[config.mk]
export PLATFORM = asap7
export DESIGN_NAME = mmio_timer
export DESIGN_NICKNAME = d
export VERILOG_FILES = /design/src/rtl/mmio_timer.sv
export SDC_FILE = /design/constraint.sdc
export NUM_CORES = 1
export LEC_CHECK = 0
export BUFFER_PORTS_ARGS = -buffer_cell BUFx4_ASAP7_75t_R
export CAP_MARGIN = 20
export CORE_ASPECT_RATIO = 0.6
export CORE_MARGIN = 1
export CORE_UTILIZATION = 57
export CORNER = TC
export DETAILED_ROUTE_END_ITERATION = 10
export GPL_TIMING_DRIVEN = 0
export PLACE_DENSITY_LB_ADDON = 0.1
export SLEW_MARGIN = 10
export SYNTH_ARGS = -nofsm -noshare
export SYNTH_HDL_FRONTEND = slang
export SYNTH_SLANG_ARGS = --single-unit
[constraint.sdc]
# times in ps, capacitances in fF
create_clock -name clk -period 380 [get_ports clk]
set_input_delay 38 -clock clk [delete_from_list [all_inputs] [get_ports clk]]
set_output_delay 38 -clock clk [all_outputs]
set_load 3 [all_outputs]
[src/rtl/mmio_timer.sv]
`default_nettype none
// ============================================================================
// mmio_timer : memory-mapped countdown timer (CTRL/PRESET/COUNT) raising a
//              level interrupt on expiry. MMIO_TIMER_AUTORELOAD_EN adds reload.
// Revision   : 1.0
// ============================================================================
module mmio_timer #(
    parameter int PRESET_W = 32
) (
    input  logic        clk,
    input  logic        reset,
    input  logic        sel,
    input  logic        we,
    input  logic [31:0] addr,
    input  logic [31:0] wd,
    output logic [31:0] rd,
    output logic        irq
);

    localparam logic [1:0] S_IDLE   = 2'd0;
    localparam logic [1:0] S_LOAD   = 2'd1;
    localparam logic [1:0] S_CNT    = 2'd2;
    localparam logic [1:0] S_INT    = 2'd3;

    localparam logic [1:0] A_CTRL   = 2'd0;
    localparam logic [1:0] A_PRESET = 2'd1;
    localparam logic [1:0] A_COUNT  = 2'd2;

    logic [1:0]          state_q, state_d;
    logic                en_q, en_d;
    logic                im_q, im_d;
    logic                pend_q, pend_d;
    logic [PRESET_W-1:0] preset_q, preset_d;
    logic [PRESET_W-1:0] count_q, count_d;

    logic        w_wr_ctrl;
    logic        w_wr_preset;
    logic        w_en_eff;
    logic        w_reload;
    logic [1:0]  w_mode;
    logic [31:0] w_preset_rd;
    logic [31:0] w_count_rd;
    logic        w_unused;

    assign w_wr_ctrl   = sel & we & (addr[3:2] == A_CTRL);
    assign w_wr_preset = sel & we & (addr[3:2] == A_PRESET);
    // FSM decisions see EN as it will be after this cycle's store.
    assign w_en_eff    = w_wr_ctrl ? wd[0] : en_q;
    assign w_unused    = ^{addr[31:4], addr[1:0], wd};

`ifdef MMIO_TIMER_AUTORELOAD_EN
    logic [1:0] mode_q;

    always_ff @(posedge clk or negedge reset) begin
        if (!reset) begin
            mode_q <= 2'b00;
        end else if (w_wr_ctrl) begin
            mode_q <= wd[2:1];
        end
    end

    assign w_mode = mode_q;
`else
    assign w_mode = 2'b00;
`endif

    assign w_reload = (w_mode == 2'b01);

    generate
        if (PRESET_W < 32) begin : g_pad
            assign w_preset_rd = {{(32-PRESET_W){1'b0}}, preset_q};
            assign w_count_rd  = {{(32-PRESET_W){1'b0}}, count_q};
        end else begin : g_full
            assign w_preset_rd = preset_q[31:0];
            assign w_count_rd  = count_q[31:0];
        end
    endgenerate

    always_comb begin
        state_d  = state_q;
        en_d     = en_q;
        im_d     = im_q;
        pend_d   = pend_q;
        preset_d = preset_q;
        count_d  = count_q;

        if (w_wr_preset) begin
            preset_d = wd[PRESET_W-1:0];
        end
        if (w_wr_ctrl || w_wr_preset) begin
            pend_d = 1'b0;
        end

        case (state_q)
            S_IDLE: begin
                if (w_en_eff) begin
                    state_d = S_LOAD;
                end
            end
            S_LOAD: begin
                count_d = preset_q;
                state_d = S_CNT;
            end
            S_CNT: begin
                if (!w_en_eff) begin
                    state_d = S_IDLE;
                end else if (count_q <= PRESET_W'(1)) begin
                    count_d = '0;
                    state_d = S_INT;
                end else begin
                    count_d = count_q - PRESET_W'(1);
                end
            end
            default: begin
                // Setting PEND here overrides the software clear above.
                pend_d = 1'b1;
                if (w_reload) begin
                    state_d = S_LOAD;
                end else begin
                    en_d    = 1'b0;
                    state_d = S_IDLE;
                end
            end
        endcase

        // A store to CTRL beats the FSM's own EN clear.
        if (w_wr_ctrl) begin
            en_d = wd[0];
            im_d = wd[3];
        end
    end

    always_ff @(posedge clk or negedge reset) begin
        if (!reset) begin
            state_q  <= S_IDLE;
            en_q     <= 1'b0;
            im_q     <= 1'b0;
            pend_q   <= 1'b0;
            preset_q <= '0;
            count_q  <= '0;
        end else begin
            state_q  <= state_d;
            en_q     <= en_d;
            im_q     <= im_d;
            pend_q   <= pend_d;
            preset_q <= preset_d;
            count_q  <= count_d;
        end
    end

    always_comb begin
        rd = 32'd0;
        if (sel) begin
            case (addr[3:2])
                A_CTRL:   rd = {28'd0, im_q, w_mode, en_q};
                A_PRESET: rd = w_preset_rd;
                A_COUNT:  rd = w_count_rd;
                default:  rd = 32'd0;
            endcase
        end
    end

    assign irq = pend_q & im_q;

endmodule
`default_nettype wire

# Yosys cells after proc, flatten, opt, wreduce, memory -nomap -nowiden
# Index checks and enable logic that the tools add are counted.
# classes
addsub	1
mul	0
div	0
magnitude_cmp	1
eq_ne	9
shift	0
muxes	14
bitwise	4
n_reduce_logical	7
# op_table
operator	count
two-way mux 32 bit	3
one-hot mux 32 bit (3 select lines)	1
one-hot mux 32 bit (2 select lines)	1
less-or-equal comparator 32 x 1 -> 1 bit (second input constant)	1
subtractor 32 x 1 -> 32 bit (second input constant)	1
two-way mux 2 bit	3
one-hot mux 2 bit (3 select lines)	1
two-way mux 1 bit	5
bitwise AND 1 bit	4
== test 2 x 1 -> 1 bit (second input constant)	2
== test 2 bit (second input constant)	2
zero test 2 bit	2
!= test 2 x 1 -> 1 bit (second input constant)	2
!= test 2 bit (second input constant)	2
AND reduction 2 bit	2
!= test 3 bit (second input constant)	1
OR reduction 3 bit	1
nonzero test 2 bit	1
logical OR 1 bit	1
# totals
reg_bits	69
latchBits	0
mem_bits_rw	0
romBits	0
elab_cells	42
n_memories	0

# Longest topological paths before layout
# Gate-level depths: netlist of the first run.
# depth
word_depth	5
ltp_mapped	8
depth_no_buf	6

# Least setup slack after synthesis of the first run
# No wires, ideal clock.
# synth_timing
path_kind	register -> register
from	register count_q[16]
to	register count_q[27]
setup_time_ps	19.0
arrival_time_ps	280.4
t_required_ps	361.0
slack_ps	80.6
stages_incl_launch_ff	6
synth_period_minus_slack_ps	299.4
cell_sequence	DFFASRHQNx1 AND4x1 AND5x1 AND5x2 AND5x1 AO211x2
# synth_via
elab_chain_len	4
# synth_rtl
item	line_no	text
start: declaration	34	logic [PRESET_W-1:0] count_q, count_d;
start signal: assignment	147	count_q <= count_d;
subtractor 32 x 1 -> 32 bit / less-or-equal comparator 32 x 1 -> 1 bit (equally long branches)	111, 107	
two-way mux 32 bit *	107	end else if (count_q <= PRESET_W'(1)) begin
two-way mux 32 bit *	105	if (!w_en_eff) begin
one-hot mux 32 bit (2 select lines) *	94	case (state_q)
# Every way passes the cells marked *; elsewhere a longest branch is shown, timed or not. The select of a mux whose other input is x is not followed.
# A chain may end at the register's enable or synchronous reset.

# Worst setup path after layout of the first run
# Same ends and word-level chain as after synthesis.

==> flow_summary.ini, run 1 <==
[yosys]
syn-cell-area_um2 = 71.9
synth_flop_cell = DFFASRHQNx1
syn_area_per_cell_um2 = 0.138
synthDistinctLibCells = 42
synth_seq_cells = 69
ys_seq_area_frac = 0.364
async_reset_ff_frac = 1.00
netlist_instances = 519
synth_warnings = 1

[route]
via_count = 6093
drc = 0
dr.pass1.iters = 4
detail_route.wirelength_um = 1830
ant_nets = 0
wire_per_inst_um = 2.39
via_per_inst = 7.95
drtIter0Drc = 192

[placement]
place_inst = 718
post_dp_cell_area_um2 = 83.7
dp_hpwl_um = 1390
gp_congestion = 0.622
portBuffers = 69

[setup_path]
worst-r2r-setup-slack_ps = 52
crit_required_ps = 427
worstSetupPathType = flop to flop
crit_path_start_kind = flop
worstPathMaxFanout = 7
crit_path_end_kind = flop
crit_arrival_ps = 375
reg2reg_from = count_q[16]$_DFFE_PN0P_
cp-startpoint = count_q[16]$_DFFE_PN0P_

[cts]
path_clk_slew_ps = 25
cts_setup_buffers = 0
cts.path.max_buffers = 2
htree_levels = 3
cts_resized = 0
hold_buffers = 29
cts_buffers = 9
cts_root_buffer = BUFx4
cts_tree = done
clk_latency_ps = 65
clock-sinks = 69

[power_and_ir_drop]
switching_share = 0.429
comb_power_share = 0.541
p_switching_mw = 0.523
ir_drop_mv = 4.94
leakagePower_nw = 64.8
internal_power_mw = 0.698
p_total_mw = 1.22
p_clk_frac = 0.117
powerDensity_mw_per_mm2 = 13900
seqPwrFrac = 0.342

[sta]
period_minus_slack_ps = 328
rsz0062_at_grt = false
timing.final.crit_share = 0.864
setup_viol = 0
relSlewSlack = 0.393
finalHoldViolations = 0
slew_viol_final = 0
worstMarginPinSlew_ps = 194
setup_tns_ps = 0
fmaxAchievable_mhz = 3050
skew_ps = 4.18

[die]
io_pins = 101
die_w_um = 16.5
core_area_um2 = 121
initial_core_util = 0.595
num_rows = 31
die_y_um = 10.7
die-area_um2 = 176

[worst_hold_path]
hold_path.class = input port to async pin

[final_layout]
design_area_um2 = 87.6
area_growth_pct = 22.0
fin_cells = 766
diodes = 0
nets = 768
drive_above_1_share = 0.365
final_core_util = 0.726

[global_route]
grt_max_degree = 70
grt_pass1_wl_um = 2820
grt.overflow.total = 0
track_usage = 0.129
grt_pass1_vias = 5333

[status]
status = finished clean

[job]
cap_violations = 0
[cells in the final DEF (no fill, tap or decap), types with 5 or more instances in the layout]
| cell | synthesis | final |
|---|---|---|
| BUFx4 | 0 | 78 |
| DFFASRHQNx1 | 69 | 69 |
| TIEHIx1 | 1 | 69 |
| BUFx2 | 23 | 56 |
| NOR2x1 | 50 | 50 |
| INVx1 | 46 | 46 |
| AND2x2 | 42 | 42 |
| AO21x1 | 42 | 42 |
| OAI22x1 | 35 | 35 |
| AND4x1 | 21 | 21 |
| AND3x1 | 21 | 21 |
| AO32x1 | 19 | 19 |
| AND5x1 | 17 | 17 |
| OR3x1 | 15 | 15 |
| BUFx6f | 13 | 13 |
| NAND2x1 | 12 | 12 |
| OA21x2 | 11 | 11 |
| BUFx3 | 8 | 8 |
| AO211x2 | 8 | 8 |
| OR4x1 | 7 | 7 |
| AND4x2 | 6 | 6 |
| NAND3x1 | 6 | 6 |
| BUFx4f | 5 | 5 |
[layer usage]
metal / track usage / routed length [µm] / up-vias / share of wire
M2: 0.346 / 671 / 3214 / 0.37
M5: 0.0258 / 54 / 4 / 0.030
M1: - / - / 2167 / -
M6: 0 / 1 / 0 / 0.00055
M7: 0 / 0 / - / 0
M4: 0.0478 / 342 / 78 / 0.19
M3: 0.217 / 759 / 630 / 0.41
[cells in the mapped netlist (5+ instances only)]
| cell type | count | area [µm²] |
|---|---|---|
| AND2x2 | 42 | 3.67 |
| AND3x1 | 21 | 1.84 |
| AND4x1 | 21 | 2.14 |
| AND4x2 | 6 | 0.700 |
| AND5x1 | 17 | 1.98 |
| AO211x2 | 8 | 1.87 |
| AO21x1 | 42 | 3.67 |
| AO32x1 | 19 | 2.22 |
| BUFx2 | 23 | 1.68 |
| BUFx3 | 8 | 0.700 |
| BUFx4f | 5 | 0.583 |
| BUFx6f | 13 | 1.90 |
| DFFASRHQNx1 | 69 | 26.2 |
| INVx1 | 46 | 2.01 |
| NAND2x1 | 12 | 1.05 |
| NAND3x1 | 6 | 0.962 |
| NOR2x1 | 50 | 4.37 |
| OA21x2 | 11 | 1.12 |
| OAI22x1 | 35 | 5.10 |
| OR3x1 | 15 | 1.31 |
| OR4x1 | 7 | 0.714 |
[sequential cells by signal (all words and copies together), names as in the netlist]
signal / flops
pend_q: 1
im_q: 1
preset_q: 32
state_q: 2
count_q: 32
en_q: 1
[kinds of logic (layout without fill, tap and decap cells)]
kind of cell	Yosys count	in the layout	synth area share
other cells	1	69	0.000609
buf+inv	98	215	0.0980
simple gates	207	207	0.284
xor+xnor	6	6	0.0134
compound gates	138	138	0.240
flops	69	69	0.364
[path summary, 6_finish.rpt]
path | depth (start not counted) | to
worst min register to register | 2 | count_q[0]$_DFFE_PN0P_
min in group clk | 3 | preset_q[6]$_DFFE_PN0P_
max in group asynchronous | 2 | count_q[5]$_DFFE_PN0P_
worst min-delay path | 2 | pend_q$_DFFE_PN0P_
worst max register to register | 5 | count_q[27]$_DFFE_PN0P_
worst max-delay path | 5 | count_q[27]$_DFFE_PN0P_
[power groups by stage]
stage               Combinational, mW  Clock (mW)  Sequential, mW
finish                          0.661       0.143           0.418
floorplan                       0.544           0           0.398
global route                    0.682       0.150           0.421
global placement                0.637           0           0.418
CTS                             0.651       0.143           0.414
detailed placement              0.643           0           0.419
[through the flow]
step / hold WS, ps / worst slack, ps
4_1_cts: 0.0146 / 57.3
5_1_grt: 9.05 / 46.7
3_5_place_dp: 70.4 / 64.0
3_3_place_gp: 70.2 / 62.6
6_report: 8.79 / 51.7
2_1_floorplan: 16.8 / 80.6
[layout make-up]
class / instances / area, µm²
Tie cell: 69 / 3.02
Multi-Input combinational cell: 351 / 38.6
Inverter: 49 / 2.19
Clock buffer: 10 / 1.12
Buffer: 49 / 4.86
Clock inverter: 5 / 0.423
Tap cell: 62 / 1.81
Sequential cell: 69 / 26.2
Timing Repair Buffer: 102 / 9.45
Fill cell: 635 / 33.1
[worst max-delay path, cell delays in order (launching register included)]
cell         delay, ps
DFFASRHQNx1         86
AND4x1              55
AND5x1              52
AND5x2              47
AND5x1              44
AO211x2             25
(Power assumes the default switching activity.)
==> inputs of run 2 (changes only) <==
--- a/config.mk
+++ b/config.mk
@@ -9,7 +9,7 @@
 export CAP_MARGIN = 20
 export CORE_ASPECT_RATIO = 0.6
 export CORE_MARGIN = 1
-export CORE_UTILIZATION = 57
+export CORE_UTILIZATION = 62
 export CORNER = TC
 export DETAILED_ROUTE_END_ITERATION = 10
 export GPL_TIMING_DRIVEN = 0
==> constraint.sdc (replaced) <==
# times in ps, capacitances in fF
create_clock -name clk -period 415 [get_ports clk]
set_input_delay 41.5 -clock clk [delete_from_list [all_inputs] [get_ports clk]]
set_output_delay 41.5 -clock clk [all_outputs]
set_load 3 [all_outputs]
==> flow_summary.ini, run 2 (synthesis results as in run 1) <==
[sta]
relSlewSlack = 0.369
rsz0062_at_grt = false
worstMarginPinSlew_ps = 202
setup_viol = 0
timing.hold.ws_ps = 2.55
period_minus_slack_ps = 329
fmaxAchievable_mhz = 3040
finalHoldViolations = 0
timing.final.crit_share = 0.793
skew_ps = 4.82
setup_tns_ps = 0
slew_viol_final = 0

[setup_path]
crit_path_end_kind = flop
cp_cell_sequence = INVx1, AND2x4, AOI221x1, INVx2, BUFx4f, AND5x1, AO211x2
worstSetupPathType = flop to flop
critical-path-max-stage-delay_ps = 68
crit_buf_inv = 3
worstPathMaxFanout = 10
crit_required_ps = 463
path_delay_family = buffers and inverters
cp_slowest_cell = DFFASRHQNx1
crit_arrival_ps = 377
crit_path_start_kind = flop

[global_route]
m3_usage = 0.231
use_m4 = 0.0596
grt_pass1_vias = 5256
track_usage = 0.138
grt.overflow.total = 0
top_usage_layer = M2
grt_max_degree = 70
m2_usage = 0.363
grt_pass1_wl_um = 2840

[placement]
dp_hpwl_um = 1400
gp_congestion = 0.618
portBuffers = 69
place_inst = 716

[final_layout]
reg_top3 = count_q x32, preset_q x32, state_q x2
area_growth_pct = 21.8
final_cell_mix = BUFx4, DFFASRHQNx1, TIEHIx1
final_common_cell = BUFx4
nets = 767
fin_cells = 764
fillers = 555
diodes = 0
seqCellArea_um2 = 26.2
multi_input_area_um2 = 38.6
drive_above_1_share = 0.365

[power_and_ir_drop]
powerDensity_mw_per_mm2 = 12800
ir_drop_mv = 4.13
p_total_mw = 1.12
leakagePower_nw = 64.8

[die]
io_pins = 101
core_area_um2 = 112
initial_core_util = 0.642
num_rows = 30
die-area_um2 = 164
die_w_um = 15.9
die_y_um = 10.3

[route]
dr.pass1.iters = 4
via_count = 6217
via_per_inst = 8.14
drtIter0Drc = 137
wire_per_inst_um = 2.48
drc = 0
ant_nets = 0
detail_route.wirelength_um = 1890

[cts]
cts.path.max_buffers = 2
cts_tree = done
path_clk_slew_ps = 27
cts_root_buffer = BUFx4
cts_buffers = 9
clock-sinks = 69
htree_levels = 3
clk_latency_ps = 65
cts_resized = 0

[worst_hold_path]
hold_path.class = input port to flop

[status]
status = finished clean

[job]
cap_violations = 0
## run 2: area by class of cell
type	instances	share of cell area
multi-input combinational	351	0.441
sequential	69	0.299
timing repair buffer	101	0.107
buffer	49	0.0555
tie	69	0.0345
inverter	49	0.0250
tap	60	0.0200
clock buffer	10	0.0113
clock inverter	6	0.00666
## run 2: what timing repair did
| action | CTS | global route |
|---|---|---|
| endpoints found under the hold margin | 1 | 36 |
| hold buffers | 1 | 31 |
| setup buffers | 0 | 0 |
| setup endpoints to repair | 0 | 0 |
## run 2: worst paths after layout
| check | depth (start not counted) | end | start | slack [ps] |
|---|---|---|---|---|
| max in group asynchronous | 2 | count_q[1]$_DFFE_PN0P_ | reset | 340 |
| hold reg to reg | 1 | count_q[31]$_DFFE_PN0P_ | count_q[31]$_DFFE_PN0P_ | 73 |
| setup / recovery | 7 | count_q[22]$_DFFE_PN0P_ | state_q[1]$_DFFE_PN0P_ | 86 |
| hold / removal | 2 | preset_q[0]$_DFFE_PN0P_ | wd[0] | 3 |
| min in group asynchronous | 2 | preset_q[0]$_DFFE_PN0P_ | reset | 10 |
| setup reg to reg | 7 | count_q[22]$_DFFE_PN0P_ | state_q[1]$_DFFE_PN0P_ | 86 |
## run 2: stage by stage
stage               setup WS [ps]  cell area [µm²]  utilization
finish                       85.8             87.5        0.782
CTS                          90.8             85.3        0.761
global route                 83.1             87.5        0.782
global placement             97.2             83.6        0.747
floorplan                     116             74.8            -
detailed placement           97.1             83.6        0.747
## run 2: layer usage
metal,share of wire,routed length [µm],vias to the layer above
M1,-,-,2166
M3,0.43,821,769
M6,0,0,0
M2,0.32,606,3178
M4,0.21,392,104
M7,0,0,-
M5,0.039,73,0
## run 2: worst register-to-register path, delay by kind of cell, from the launching register on
| family | cells | stage delay [ps] |
|---|---|---|
| DFF | 1 | 68 |
| and+or+nand+nor | 2 | 84 |
| AOI/OAI and AO/OA | 2 | 54 |
| buffers and inverters | 3 | 106 |
## run 2: power breakdown
group	switching, mW	internal (mW)
sequential	0.0953	0.286
combinational	0.308	0.298
clock	0.0826	0.0498
total	0.486	0.634
==> inputs of run 3 (changes only) <==
--- a/config.mk
+++ b/config.mk
@@ -9,7 +9,7 @@
 export CAP_MARGIN = 20
 export CORE_ASPECT_RATIO = 0.6
 export CORE_MARGIN = 1
-export CORE_UTILIZATION = 62
+export CORE_UTILIZATION = 52
 export CORNER = TC
 export DETAILED_ROUTE_END_ITERATION = 10
 export GPL_TIMING_DRIVEN = 0
==> constraint.sdc (replaced) <==
# times in ps, capacitances in fF
create_clock -name clk -period 270 [get_ports clk]
set_input_delay 27 -clock clk [delete_from_list [all_inputs] [get_ports clk]]
set_output_delay 27 -clock clk [all_outputs]
set_load 3 [all_outputs]
==> flow_summary.ini, run 3 (synthesis results as in run 1) <==
[status]
status = complete, but fails checks
violations = negative hold slack, negative setup slack

[final_layout]
area_growth_pct = 40.7
nets = 866
seqCellArea_um2 = 26.2
multi_input_area_um2 = 41.3
final_core_util = 0.750
fillers = 611
final_cell_mix = BUFx3, BUFx4, DFFASRHQNx1, TIEHIx1, BUFx2
drive_above_1_share = 0.471
diodes = 0
final_common_cell = BUFx3
design_area_um2 = 101
reg_top3 = count_q x32, preset_q x32, state_q x2

[job]
cap_violations = 0

[die]
die_y_um = 11.1
io_pins = 101
num_rows = 33
die-area_um2 = 191
initial_core_util = 0.533
die_w_um = 17.2
core_area_um2 = 135

[cts]
clk_latency_ps = 66
cts_buffers = 9
path_clk_slew_ps = 26
cts.path.max_buffers = 2
cts_root_buffer = BUFx4
htree_levels = 3
cts_tree = done
clock-sinks = 69

[route]
via_per_inst = 7.99
via_count = 6945
ant_nets = 0
dr.pass1.iters = 4
wire_per_inst_um = 2.58
drtIter0Drc = 234
detail_route.wirelength_um = 2240
drc = 0

[sta]
period_minus_slack_ps = 302
setup_viol = 35
finalHoldViolations = 3
timing.final.crit_share = 1.12
skew_ps = 4.92
relSlewSlack = 0.441
slew_viol_final = 0
fmaxAchievable_mhz = 3310
timing.hold.ws_ps = -1.51
setup_tns_ps = -730
rsz0062_at_grt = true
setup_slack_ps = -32.4
worstMarginPinSlew_ps = 179

[setup_path]
r2r.worst_path.cells = 7
crit_path_end_kind = flop
crit_required_ps = 330
worstPathMaxFanout = 7
cp_slowest_cell = DFFASRHQNx1
worstSetupPathType = flop to flop
crit_buf_inv = 2
critical-path-max-stage-delay_ps = 62
cp_cell_sequence = BUFx6f, AND4x2, NAND2x2, OR4x2, BUFx6f, AO22x2, AO221x2
crit_arrival_ps = 362
path_common_cell = BUFx6f
cp.depth = 7
path_delay_family = simple AND/OR/NAND/NOR gates
crit_path_start_kind = flop

[global_route]
grt_pass1_wl_um = 3230
grt_max_degree = 70
grt_pass1_vias = 6007
grt.overflow.total = 0
track_usage = 0.135

[worst_hold_path]
hold_path.class = input port to async pin

[power_and_ir_drop]
leakagePower_nw = 85.9
powerDensity_mw_per_mm2 = 20400
ir_drop_mv = 7.33

[placement]
portBuffers = 69
detailedPlace.worstSlack_ps = -41.1
post_dp_cell_area_um2 = 84.2
dp_hpwl_um = 1420
gp_congestion = 0.613
-- run 3: changes by cell type in the layout (fill, tap and decap cells not counted), moves of 3 or more --
cell     delta
AND3x1      -6
AND3x4      +5
AND5x1     -11
AND5x2     +11
BUFx12f     +3
BUFx2       +6
BUFx3      +67
BUFx4       -8
BUFx4f      +5
BUFx6f     +26
INVx1       -3
-- run 3: stage by stage --
| step | power [mW] | std cells |
|---|---|---|
| finish | 2.06 | 869 |
| global route | 2.10 | 869 |
| global placement | 1.49 | 722 |
| floorplan | 1.33 | 587 |
| CTS | 1.94 | 840 |
| detailed placement | 1.51 | 722 |
-- run 3: worst reg2reg max path: cells and delay by family (launching register included) --
family                 cells  stage delay (ps)
buffers and inverters      2               55
AO/OA/AOI/OAI              2               61
AND/OR/NAND/NOR            3              120
flip-flops                 1               62
-- run 3: timing repair --
action | in CTS | in global routing
cloned | 4 | 2
setup buffers | 65 | 27
endpoints found under the setup margin | 35 | 58
endpoints found under the hold margin | 86 | 8
pin swaps | 39 | 36
hold buffers | 33 | 8
resized for setup | 46 | 39
-- run 3: worst paths after layout --
| kind | start | endpoint | slack (ps) |
|---|---|---|---|
| worst min-delay path | reset | preset_q[6]$_DFFE_PN0P_ | -2 |
| max in group asynchronous | reset | count_q[20]$_DFFE_PN0P_ | 219 |
| worst max-delay path | count_q[10]$_DFFE_PN0P_ | count_q[4]$_DFFE_PN0P_ | -32 |
| worst max register to register | count_q[10]$_DFFE_PN0P_ | count_q[4]$_DFFE_PN0P_ | -32 |
| worst min register to register | count_q[31]$_DFFE_PN0P_ | count_q[31]$_DFFE_PN0P_ | 68 |
| min in group clk | wd[15] | preset_q[15]$_DFFE_PN0P_ | 2 |
-- run 3: per-layer routing --
layer	vias up	wire length, µm	global-route usage
M1	2364	-	-
M7	-	1	0
M4	115	440	0.0667
M6	2	6	0
M2	3660	731	0.330
M3	794	987	0.238
M5	10	71	0.0291
-- run 3: report_power, final --
group | internal (mW) | switching (mW)
clock network | 0.0763 | 0.128
logic | 0.684 | 0.611
registers | 0.439 | 0.123
total | 1.20 | 0.861
-- run 3: cell type report --
| class | count | area share |
|---|---|---|
| plain buffers | 45 | 0.0469 |
| clock buffers | 10 | 0.00981 |
| clock inverters | 6 | 0.00577 |
| inverters | 49 | 0.0224 |
| multi-input cells | 351 | 0.408 |
| flip-flops and latches | 69 | 0.259 |
| well taps | 66 | 0.0190 |
| tie cells | 69 | 0.0299 |
| repair buffers | 204 | 0.199 |
